[src/rtl/mem_port_arbiter.sv]
// Two-port (fetch / load-store) arbiter in front of a single-ported memory.
// Define ARB_DATA_PRIORITY_EN for fixed D-priority ties; default is round-robin.
module mem_port_arbiter #(
  parameter int MEM_LAT = 1
) (
  input  logic        clk,
  input  logic        rst,
  input  logic        i_req,
  input  logic [31:0] i_addr,
  output logic        i_gnt,
  output logic        i_rvalid,
  output logic [31:0] i_rdata,
  input  logic        d_req,
  input  logic        d_we,
  input  logic [1:0]  d_size,
  input  logic [31:0] d_addr,
  input  logic [31:0] d_wdata,
  output logic        d_gnt,
  output logic        d_rvalid,
  output logic [31:0] d_rdata,
  output logic [31:0] m_addr,
  output logic [1:0]  m_size,
  output logic [31:0] m_wdata,
  output logic        m_we,
  input  logic [31:0] m_rdata,
  output logic        busy
);

  typedef enum logic {S_IDLE = 1'b0, S_BUSY = 1'b1} state_t;

  localparam logic [3:0] LAT_M1 = 4'(MEM_LAT - 1);

  state_t      r_state;
  state_t      w_next;
  logic [3:0]  r_cnt;
  logic        r_last_d;
  logic        r_own_d;
  logic [31:0] r_addr;
  logic [31:0] r_wdata;
  logic [1:0]  r_size;
  logic        r_we;
  logic        r_i_rvalid;
  logic        r_d_rvalid;
  logic [31:0] r_i_rdata;
  logic [31:0] r_d_rdata;
  logic        w_d_win;
  logic        w_i_win;
  logic        w_grant;
  logic        w_done;

`ifdef ARB_DATA_PRIORITY_EN
  assign w_d_win = d_req;
`else
  // On a tie the port that did not own the previous transaction wins.
  assign w_d_win = d_req & (~i_req | ~r_last_d);
`endif
  assign w_i_win = i_req & ~w_d_win;
  assign w_grant = (r_state == S_IDLE) & ~rst & (i_req | d_req);
  assign w_done  = (r_state == S_BUSY) & (r_cnt == 4'd0);

  always_ff @(posedge clk) begin
    if (rst) r_state <= S_IDLE;
    else     r_state <= w_next;
  end

  always_comb begin
    w_next = r_state;
    case (r_state)
      S_IDLE: if (i_req | d_req) w_next = S_BUSY;
      S_BUSY: if (r_cnt == 4'd0) w_next = S_IDLE;
      default: w_next = S_IDLE;
    endcase
  end

  always_comb begin
    i_gnt   = 1'b0;
    d_gnt   = 1'b0;
    busy    = 1'b0;
    m_addr  = 32'd0;
    m_size  = 2'd0;
    m_wdata = 32'd0;
    m_we    = 1'b0;
    case (r_state)
      S_IDLE: begin
        i_gnt = ~rst & w_i_win;
        d_gnt = ~rst & w_d_win;
      end
      S_BUSY: begin
        busy    = 1'b1;
        m_addr  = r_addr;
        m_size  = r_size;
        m_wdata = r_wdata;
        // Single write strobe in the final cycle; a reset here kills it.
        m_we    = r_we & (r_cnt == 4'd0) & ~rst;
      end
      default: ;
    endcase
  end

  always_ff @(posedge clk) begin
    if (rst) begin
      r_cnt      <= 4'd0;
      r_last_d   <= 1'b1;
      r_own_d    <= 1'b0;
      r_addr     <= 32'd0;
      r_wdata    <= 32'd0;
      r_size     <= 2'd0;
      r_we       <= 1'b0;
      r_i_rvalid <= 1'b0;
      r_d_rvalid <= 1'b0;
      r_i_rdata  <= 32'd0;
      r_d_rdata  <= 32'd0;
    end else begin
      r_i_rvalid <= 1'b0;
      r_d_rvalid <= 1'b0;
      if (w_grant) begin
        r_own_d  <= w_d_win;
        r_last_d <= w_d_win;
        r_cnt    <= LAT_M1;
        r_addr   <= w_d_win ? d_addr : i_addr;
        r_size   <= w_d_win ? d_size : 2'b10;
        r_we     <= w_d_win & d_we;
        r_wdata  <= w_d_win ? d_wdata : 32'd0;
      end else if (w_done) begin
        if (r_own_d) begin
          r_d_rdata  <= r_we ? 32'd0 : m_rdata;
          r_d_rvalid <= 1'b1;
        end else begin
          r_i_rdata  <= m_rdata;
          r_i_rvalid <= 1'b1;
        end
      end else if (r_state == S_BUSY) begin
        r_cnt <= r_cnt - 4'd1;
      end
    end
  end

  assign i_rvalid = r_i_rvalid;
  assign d_rvalid = r_d_rvalid;
  assign i_rdata  = r_i_rdata;
  assign d_rdata  = r_d_rdata;

endmodule

[config.mk]
export PLATFORM = ihp-sg13g2
export DESIGN_NAME = mem_port_arbiter
export DESIGN_NICKNAME = d
export VERILOG_FILES = /design/src/rtl/mem_port_arbiter.sv
export SDC_FILE = /design/constraint.sdc
export NUM_CORES = 1
export LEC_CHECK = 0
export BUFFER_PORTS_ARGS = -buffer_cell sg13g2_buf_4
export CORE_ASPECT_RATIO = 1.75
export CORE_MARGIN = 24
export CORE_UTILIZATION = 47
export CTS_BUF_LIST = sg13g2_buf_2
export DETAILED_ROUTE_END_ITERATION = 16
export HOLD_SLACK_MARGIN = 0.05
export PLACE_DENSITY = 0.78
export SYNTH_ARGS = -nofsm -noshare
export SYNTH_HDL_FRONTEND = slang
export SYNTH_SLANG_ARGS = --single-unit
export TNS_END_PERCENT = 100
[constraint.sdc]
create_clock -name clk -period 3.1 [get_ports clk]
set_clock_uncertainty 0.15 [all_clocks]
set_input_delay 0.465 -clock clk [delete_from_list [all_inputs] [get_ports clk]]
set_output_delay 0.465 -clock clk [all_outputs]
set_load 0.01 [all_outputs]
==> results.ini, run 1 <==
[global_route]
antenna_found_initial = 0
grtUsagemetal4 = 0
grt-ovfl-total = 0
grt_max_degree = 17
grt.metal3_usage = 0.155
grt_pass1_wl_um = 44000
use_metal2 = 0.220
grt_pass1_vias = 6151
grtUsageTotal = 0.0921
grt-busiest-layer = Metal2

[clock_network]
cts.repair.resized = 0
insertion_delay_ns = 0.41
cts_buffer_depth = 3
path_clk_slew_ns = 0.06
cts_setup_buffers = 0
clock_sinks = 140
cts-buffers-inserted = 49
cts_tree = done
clockRootBuffer = buf_2
cts_max_level = 5

[floorplanning]
start_util = 0.481
die_w_um = 167
io_pins = 271
die_h_um = 256
taps = 0
rows = 54
die_area_sq_mm = 0.0428
core_sq_mm = 0.0242

[timing]
tightest_slew_ns = 0.418
slew_headroom = 0.833
max_freq_mhz = 415
drv_fanout = 1
hold_ws_ns = 0.0912
setup_tns_ns = 0
finalSetupViolations = 0
fin_crit_ns = 2.41
final-max-slew-violation-count = 0
timing.final.crit_share = 0.777
rsz0062_at_grt = no
hold_viol_final = 0

[setup_path]
path_common_cell = buf_1
slowest_delay_ns = 0.22
cp_slowest_cell = dfrbpq_1
cp_max_fo = 8
worst_ep_arrival_time_ns = 1.79
crit_path_end_kind = output pin
worstSetupPathType = flop to output pin
critPathLaunchType = flop
cp.required_ns = 2.48
cp_cell_sequence = buf_2 -> buf_1 -> buf_1 -> buf_1 -> buf_1 -> buf_1 -> and2_1 -> buf_4

[drt]
antenna_left = 0
avgRoutedWirePerCell_um = 26.5
drc_errors = 0
drt_iter0_markers = 309
vias = 6122
via_per_inst = 5.00
drt-pass1-iter-count = 4
drt_wl_total_um = 32400

[run_status]
outcome = finished, violations left
violations = max-fanout violations

[synthesis]
synth_area_leaders = dfrbpq_1, nand2_1, and2_1
synth_flop_cell = dfrbpq_1
ys_ff_latch = 140
syn_inst = 660
synth_area_leader_cell = dfrbpq_1
netlist_area_sq_mm = 0.0116
synth_warnings = 1
yosysUniqueCellTypes = 27
synth-seq-area-share = 0.589
syn_avg_cell_area_sq_um = 17.6
yosys-top-cells-count = nand2_1, dfrbpq_1, and2_1, a21oi_1, a21o_1
netlist.area_leader.share = 0.589
yosysMostFrequentCell = nand2_1

[finish]
final_nets = 1349
syn2layout_area_growth_pct = 56.8
antenna_cells = 0
drive_gt1_frac = 0.265
fillers = 1063

[pwr]
power_leakage_nw = 523
peakVddDrop_uv = 4650
finalPower_w = 0.00381
powerDensity_mw_per_mm2 = 208

[run]
maxCapViolCount = 0

[placement]
port_buffers = 270
dp_hpwl_um = 24300
gp_congestion = 0.594

[hold_path]
hold_class = input pin to flop

==> metal layers <==
metal	wire [um]	share of wire	vias up
Metal1	-	-	3272
Metal2	17000	0.52	2733
Metal3	14800	0.46	117
Metal4	626	0.019	0
Metal5	0	0	-
==> stage by stage <==
stage                util  cells  cell area [sq um]  setup slack (ns)
floorplan               -    799              12700              1.49
finish              0.754   1224              18300             0.691
global route        0.754   1224              18300             0.437
detailed placement  0.679   1082              16400              1.11
global placement    0.679   1082              16400              1.19
CTS                 0.707   1154              17100             0.639
==> cell usage in the layout, fill, tap and decap left out, types with 2 or more instances in the layout <==
master           n
buf_4          270
nand2_1        165
dfrbpq_1       140
tiehi          140
and2_1         102
dlygate4sd3_1   81
a21oi_1         67
buf_1           66
buf_2           51
a21o_1          36
a22oi_1         34
nand3_1         33
inv_1           14
nor2_1           4
and3_1           4
nand2b_1         3
o21ai_1          3
nor2b_1          2
==> logic make-up (layout without fill, tap and decap cells) <==
| group | count (synthesis) | in the layout | share of synthesized area |
|---|---|---|---|
| AO/OA/AOI/OAI | 140 | 140 | 0.126 |
| buffers and inverters | 58 | 483 | 0.0567 |
| AND/OR/NAND/NOR | 321 | 321 | 0.228 |
| flip-flops | 140 | 140 | 0.589 |
| other | 1 | 140 | 0.000623 |
==> report_power, final <==
group          switching, W  total (W)  internal, W
Clock              0.000462   0.000785     0.000323
Combinational      0.000194   0.000445     0.000251
Sequential        0.0000301    0.00257      0.00254
==> state kept, by name (all words and copies together) (netlist names) <==
signal and flops:
r_cnt 4, d_rdata 32, i_rvalid 1, r_size 2, i_rdata 32, d_rvalid 1, r_wdata 32, r_own_d 1
r_we 1, r_state 1, r_last_d 1, r_addr 32
==> what timing repair did <==
| item | CTS | global route |
|---|---|---|
| setup endpoints to repair | 0 | 0 |
| hold endpoints to repair | 11 | 80 |
| hold buffers | 11 | 70 |
==> layout make-up <==
type                    instances  area (sq um)  area share
clock inverters                12          65.3     0.00358
clock buffers                  49           445      0.0243
flip-flops and latches        140          6860       0.376
inverters                       3          18.1    0.000994
tie cells                     140          1020      0.0556
repair buffers                419          5740       0.314
multi-input cells             461          4120       0.225
==> critical path, delay by kind of cell (launching register included) <==
family	cells	cell delay (ns)
buffers and inverters	7	1.03
flip-flops	1	0.22
AND/OR/NAND/NOR	1	0.11
==> worst paths after layout <==
kind / from / end / slack, ns / cells past startpoint
setup / recovery: r_state$_SDFF_PP0_ / m_wdata[6] / 0.69 / 8
hold / removal: i_addr[0] / r_addr[0]$_SDFFE_PP0P_ / 0.09 / 3
setup reg to reg: r_state$_SDFF_PP0_ / r_addr[18]$_SDFFE_PP0P_ / 0.99 / 9
hold reg to reg: r_addr[31]$_SDFFE_PP0P_ / r_addr[31]$_SDFFE_PP0P_ / 0.14 / 2
Power figures use the tool's default switching activity.
==> run 2, diff against run 1 <==
--- a/config.mk
+++ b/config.mk
@@ -5,6 +5,7 @@
 export SDC_FILE = /design/constraint.sdc
 export NUM_CORES = 1
 export LEC_CHECK = 0
+export ABC_AREA = 1
 export BUFFER_PORTS_ARGS = -buffer_cell sg13g2_buf_4
 export CORE_ASPECT_RATIO = 1.75
 export CORE_MARGIN = 24
==> constraint.sdc (replaced) <==
create_clock -name clk -period 2.2 [get_ports clk]
set_clock_uncertainty 0.15 [all_clocks]
set_input_delay 0.33 -clock clk [delete_from_list [all_inputs] [get_ports clk]]
set_output_delay 0.33 -clock clk [all_outputs]
set_load 0.01 [all_outputs]
==> results.ini, run 2 <==
[finish]
final_cell_mix = buf_4, nand2_1, inv_1, dfrbpq_1, tiehi
final_nets = 1701  ; +26%
mostFrequentLayoutCell = buf_4
antenna_cells = 0  ; unchanged
drive_gt1_frac = 0.240  ; -0.0242
syn2layout_area_growth_pct = 51.2

[drt]
drt_wl_total_um = 39200  ; +21%
drt-pass1-iter-count = 5  ; +1
drc_errors = 0  ; unchanged
vias = 7956  ; +30%
drt_iter0_markers = 460  ; +49%
antenna_left = 0  ; unchanged
avgRoutedWirePerCell_um = 24.8  ; -6.1%
via_per_inst = 5.05  ; +0.93%

[global_route]
grt_pass1_vias = 8070  ; +31%
grt_pass1_wl_um = 58800  ; +34%
grtUsageTotal = 0.107  ; +0.0153
antenna_found_initial = 0  ; unchanged
grt_max_degree = 17  ; unchanged
grt-ovfl-total = 0  ; unchanged

[clock_network]
cts-buffers-inserted = 49  ; unchanged
cts_max_level = 5  ; unchanged
insertion_delay_ns = 0.43  ; +0.02 ns
clock_sinks = 140  ; unchanged
cts_setup_buffers = 0  ; unchanged
cts_buffer_depth = 3  ; unchanged
clockRootBuffer = buf_2
path_clk_slew_ns = 0.05  ; about the same
cts_tree = done

[setup_path]
cp_cell_sequence = buf_1 -> buf_1 -> buf_2 -> nand2_1 -> inv_1 -> buf_4
timing.rr.start = r_last_d$_SDFFE_PP1P_
r2r_slack_ns = 0.33  ; -0.66 ns
r2r_end = r_addr[5]$_SDFFE_PP0P_
cp_max_fo = 8  ; unchanged
cp_slowest_cell = dfrbpq_1
worst_ep_arrival_time_ns = 1.54  ; -0.25 ns
cp.required_ns = 1.72  ; -0.76 ns
path_common_cell = buf_1
worstSetupPathType = flop to output pin
crit_path_end_kind = output pin
rr_worst_depth = 9  ; unchanged
slowest_delay_ns = 0.30  ; +0.08 ns
critPathLaunchType = flop

[synthesis]
netlist_area_sq_mm = 0.0139  ; +19%
ys_ff_latch = 140  ; unchanged
syn_avg_cell_area_sq_um = 14.7  ; -16%
syn_inst = 941  ; +43%
yosysMostFrequentCell = nand2_1
synth_flop_cell = dfrbpq_1
netlist.area_leader.share = 0.495  ; -0.0946
synth-seq-area-share = 0.495  ; -0.0946
synth_area_leaders = dfrbpq_1, nand2_1, a21oi_1
yosysUniqueCellTypes = 23  ; -15%
synth_warnings = 1  ; unchanged
yosys-top-cells-count = nand2_1, inv_1, dfrbpq_1, a21oi_1, o21ai_1
synth_area_leader_cell = dfrbpq_1

[floorplanning]
io_pins = 271  ; unchanged
taps = 0  ; unchanged
die_w_um = 178  ; +6.5%
rows = 59  ; +9.3%
die_h_um = 275  ; +7.4%
die_area_sq_mm = 0.0490  ; +14%
core_sq_mm = 0.0289  ; +19%
start_util = 0.480  ; -0.00126

[timing]
drv_fanout = 1  ; unchanged
finalSetupViolations = 0  ; unchanged
rsz0062_at_grt = no
final-max-slew-violation-count = 0  ; unchanged
timing.final.crit_share = 0.919
tightest_slew_ns = 0.293  ; -0.126 ns
max_freq_mhz = 495
slew_headroom = 0.883  ; +0.0501
fin_crit_ns = 2.02
setup_tns_ns = 0  ; unchanged
hold_viol_final = 0  ; unchanged
hold_ws_ns = 0.117  ; +0.0255 ns

[pwr]
power.switching_w = 0.00115  ; +67%
peakVddDrop_uv = 3720  ; -20%
seq_power_share = 0.644  ; -0.033
power_frac_comb = 0.159  ; +0.042
p_sw_frac = 0.201  ; +0.0207
p_clk_frac = 0.197  ; -0.009
intPower_w = 0.00456  ; +46%
finalPower_w = 0.00570  ; +50%
power_leakage_nw = 682  ; +30%
powerDensity_mw_per_mm2 = 272  ; +31%

[hold_path]
min_to = r_last_d$_SDFFE_PP1P_
min_from = d_req
hold_class = input pin to flop
hold_depth = 4  ; +1

[run_status]
violations = max-fanout violations
outcome = finished, violations left

[run]
maxCapViolCount = 0  ; unchanged

[placement]
dp_hpwl_um = 28700  ; +18%
gp_congestion = 0.620  ; +4.4%
port_buffers = 270  ; unchanged

[run 2: changes by cell type after synthesis, moves of 9 or more]
| cell | previous run | this run |
|---|---|---|
| a21o_1 | 36 | 0 |
| a21oi_1 | 67 | 94 |
| a22oi_1 | 34 | 0 |
| and2_1 | 102 | 0 |
| buf_16 | 0 | 13 |
| buf_2 | 10 | 19 |
| buf_4 | 13 | 1 |
| inv_1 | 2 | 144 |
| nand2_1 | 165 | 199 |
| nand2_2 | 0 | 43 |
| nand3_1 | 33 | 68 |
| nor2_1 | 4 | 61 |
| nor2b_1 | 2 | 35 |
| o21ai_1 | 3 | 72 |
[run 2: cell type report]
class,count,area (sq um)
fill,1265,7940
sequential,140,6860
timing repair buffer,503,6820
multi-input combinational,585,4930
tie,140,1020
inverter,147,827
clock buffer,49,445
clock inverter,12,65.3
[run 2: through the flow]
step | utilization | instance area (sq um) | std cells | worst slack, ns
floorplan | - | 14900 | 1080 | 0.860
global placement | 0.633 | 18300 | 1383 | 0.521
detailed placement | 0.633 | 18300 | 1383 | 0.481
CTS | 0.725 | 21000 | 1576 | 0.103
global route | 0.725 | 21000 | 1576 | 0.0178
finish | 0.725 | 21000 | 1576 | 0.178
[run 2: worst max-delay path by stage]
stage / start / endpoint / slack, ns / cells past startpoint
2_1_floorplan: i_req / d_gnt / 0.86 / 8
6_report: r_state$_SDFF_PP0_ / m_wdata[1] / 0.18 / 6
5_1_grt: r_state$_SDFF_PP0_ / m_wdata[11] / 0.02 / 6
4_1_cts: r_state$_SDFF_PP0_ / m_addr[9] / 0.10 / 6
3_3_place_gp: i_req / r_wdata[30]$_SDFFE_PP0P_ / 0.52 / 8
3_5_place_dp: i_req / r_wdata[30]$_SDFFE_PP0P_ / 0.48 / 8
[run 2: per-layer routing]
metal,track usage,vias to the layer above,part of all wire,routed length [um]
Metal5,0,-,0.00059,23
Metal4,0.00253,3,0.033,1300
Metal3,0.162,206,0.44,17100
Metal2,0.276,3625,0.53,20700
Metal1,-,4122,-,-
[run 2: critical path, delay by kind of cell (launching register included)]
| kind | cells | cell delay (ns) |
|---|---|---|
| and+or+nand+nor | 1 | 0.09 |
| DFF | 1 | 0.30 |
| buffers and inverters | 5 | 0.72 |
[run 2: power by group through the flow]
stage	Combinational, W	Clock, W	Sequential (W)
after global placement	0.000695	0	0.00372
after detailed placement	0.000705	0	0.00373
after floorplan	0.000421	0	0.00372
after global routing	0.000990	0.00126	0.00368
after CTS	0.000887	0.00114	0.00367
final	0.000909	0.00112	0.00367
[run 2: cells by family (layout without fill, tap and decap cells)]
family,after synthesis,in the layout,synth area share
and+or+nand+nor,419,419,0.247
buffers and inverters,215,711,0.149
AOI/OAI and AO/OA,166,166,0.109
DFF,140,140,0.495
other,1,140,0.000523
[run 2: what timing repair did]
action | 4_1_cts | 5_1_grt
hold endpoints to repair | 130 | 0
gates resized for setup | 0 | 6
hold buffers | 132 | 0
endpoints found under the setup margin | 0 | 25
==> run 3, diff against run 2 <==
--- a/config.mk
+++ b/config.mk
@@ -7,13 +7,15 @@
 export LEC_CHECK = 0
 export ABC_AREA = 1
 export BUFFER_PORTS_ARGS = -buffer_cell sg13g2_buf_4
+export CELL_PAD_IN_SITES_DETAIL_PLACEMENT = 0
+export CELL_PAD_IN_SITES_GLOBAL_PLACEMENT = 1
 export CORE_ASPECT_RATIO = 1.75
 export CORE_MARGIN = 24
-export CORE_UTILIZATION = 47
+export CORE_UTILIZATION = 37
 export CTS_BUF_LIST = sg13g2_buf_2
 export DETAILED_ROUTE_END_ITERATION = 16
 export HOLD_SLACK_MARGIN = 0.05
-export PLACE_DENSITY = 0.78
+export PLACE_DENSITY_LB_ADDON = 0.1
 export SYNTH_ARGS = -nofsm -noshare
 export SYNTH_HDL_FRONTEND = slang
 export SYNTH_SLANG_ARGS = --single-unit
==> results.ini, run 3 (same netlist as run 2, synthesis figures left out) <==
[finish]
ff_latch_area_sq_mm = 0.00686  ; about the same
final_nets = 1711  ; +0.59%
mostFrequentLayoutCell = buf_4
final_cell_mix = buf_4, nand2_1, inv_1, tiehi, dfrbpq_1
syn2layout_area_growth_pct = 51.8
multi_input_area_sq_mm = 0.00493  ; unchanged
drive_gt1_frac = 0.239  ; -0.00152
antenna_cells = 0  ; unchanged
fillers = 2140  ; +69%

[run_status]
outcome = finished, violations left
violations = max-fanout violations

[timing]
drv_fanout = 1  ; unchanged
max_freq_mhz = 511  ; +3.4%
final-max-slew-violation-count = 0  ; unchanged
fin_crit_ns = 1.96  ; -0.0657 ns
hold_viol_final = 0  ; unchanged
tightest_slew_ns = 0.341  ; +0.0482 ns
timing.final.crit_share = 0.889  ; -0.0299
finalSetupViolations = 0  ; unchanged
layout_setup_ws_ns = 0.244  ; +0.0657 ns
setup_tns_ns = 0  ; unchanged
rsz0062_at_grt = no
slew_headroom = 0.864  ; -0.0192

[drt]
avgRoutedWirePerCell_um = 22.2  ; -11%
drt_iter0_markers = 268  ; -42%
drt-pass1-iter-count = 6  ; +1
drt_wl_total_um = 35200  ; -10%
via_per_inst = 4.62  ; -8.5%
vias = 7326  ; -7.9%
antenna_left = 0  ; unchanged
wl_metal3_um = 16700  ; -2.2%
wl_metal2_um = 18400  ; -11%
drc_errors = 0  ; unchanged
wl_metal4_um = 98  ; -92%

[floorplanning]
die_w_um = 194  ; +9.3%
start_util = 0.375  ; -0.105
io_pins = 271  ; unchanged
core_sq_mm = 0.0370  ; +28%
rows = 67  ; +14%
taps = 0  ; unchanged
die_h_um = 304  ; +10%
die_area_sq_mm = 0.0591  ; +21%

[clock_network]
clockRootBuffer = buf_2
cts-buffers-inserted = 49  ; unchanged
clock_sinks = 140  ; unchanged
cts_setup_buffers = 0  ; unchanged
cts_buffer_depth = 3  ; unchanged
path_clk_slew_ns = 0.06  ; about the same
cts_tree = done
cts_max_level = 5  ; unchanged
insertion_delay_ns = 0.43  ; about the same

[pwr]
peakVddDrop_uv = 3740  ; +0.56%
power_leakage_nw = 1130  ; +66%
powerDensity_mw_per_mm2 = 269  ; -1.1%

[setup_path]
critPathLaunchType = flop
worst_ep_arrival_time_ns = 1.48  ; -0.06 ns
worstSetupPathType = flop to output pin
cp_max_fo = 8  ; unchanged
crit_path_end_kind = output pin
cp.required_ns = 1.72  ; about the same

[placement]
gp_congestion = 0.548  ; -12%
dp_hpwl_um = 28300  ; -1.2%
preCtsSetupSlack_ns = 0.511  ; +0.0295 ns
port_buffers = 270  ; unchanged

[global_route]
grt-ovfl-total = 0  ; unchanged
grt_max_degree = 17  ; unchanged
antenna_found_initial = 0  ; unchanged
grt_pass1_wl_um = 52600  ; -11%
grt_pass1_vias = 7861  ; -2.6%
grtUsageTotal = 0.0786  ; -0.0287

[run]
maxCapViolCount = 0  ; unchanged

[hold_path]
hold_class = input pin to flop

## run 3: cell count changes in the layout (fill, tap and decap cells not counted)
cell and change:
buf_1 +11, buf_2 -3, buf_4 +2, dfrbpq_1 -1, dfrbpq_2 +1
## run 3: cell type report
class,count,area share
Timing Repair Buffer,513,0.328
Clock inverter,12,0.00310
Clock buffer,49,0.0211
Multi-Input combinational cell,585,0.234
Sequential cell,140,0.326
Inverter,147,0.0393
Tie cell,140,0.0483
## run 3: repair_timing
action	4_1_cts	5_1_grt
endpoints found under the hold margin	133	0
setup endpoints to repair	0	21
resized for setup	0	3
hold buffers	132	0
## run 3: worst max-delay path: stages (launching register included)
cell and delay, ns:
dfrbpq_2 0.26, buf_1 0.18, buf_1 0.20, buf_1 0.20, nand2_1 0.08, inv_1 0.05, buf_4 0.09
## run 3: worst paths after layout
path	start	end	slack [ns]	depth (start not counted)
max reg2reg	r_last_d$_SDFFE_PP1P_	r_addr[31]$_SDFFE_PP0P_	0.45	9
min	d_req	r_last_d$_SDFFE_PP1P_	0.12	4
max	r_state$_SDFF_PP0_	m_wdata[4]	0.24	6
min reg2reg	i_rdata[19]$_SDFFE_PP0P_	i_rdata[19]$_SDFFE_PP0P_	0.14	2
## run 3: power breakdown
group | switching (W) | internal, W
clock | 0.000649 | 0.000455
combinational | 0.000392 | 0.000497
sequential | 0.0000593 | 0.00361
## run 3: metrics by stage
| stage | cell area [sq um] | util | cells | power, W | hold slack, ns |
|---|---|---|---|---|---|
| after floorplan | 14900 | - | 1080 | 0.00414 | 0.115 |
| after global placement | 18400 | 0.497 | 1392 | 0.00444 | 0.127 |
| after detailed placement | 18400 | 0.497 | 1393 | 0.00444 | 0.131 |
| after CTS | 21000 | 0.569 | 1586 | 0.00570 | 0.0927 |
| after global routing | 21100 | 0.570 | 1586 | 0.00592 | 0.0618 |
| final | 21100 | 0.570 | 1586 | 0.00566 | 0.115 |
## run 3: per-layer routing
layer   global-route usage  vias to the layer above  share of wire
Metal2               0.188                     3139           0.52
Metal3               0.131                       36           0.48
Metal1                   -                     4147              -
Metal4                   0                        4         0.0028
Metal5                   0                        -        0.00034
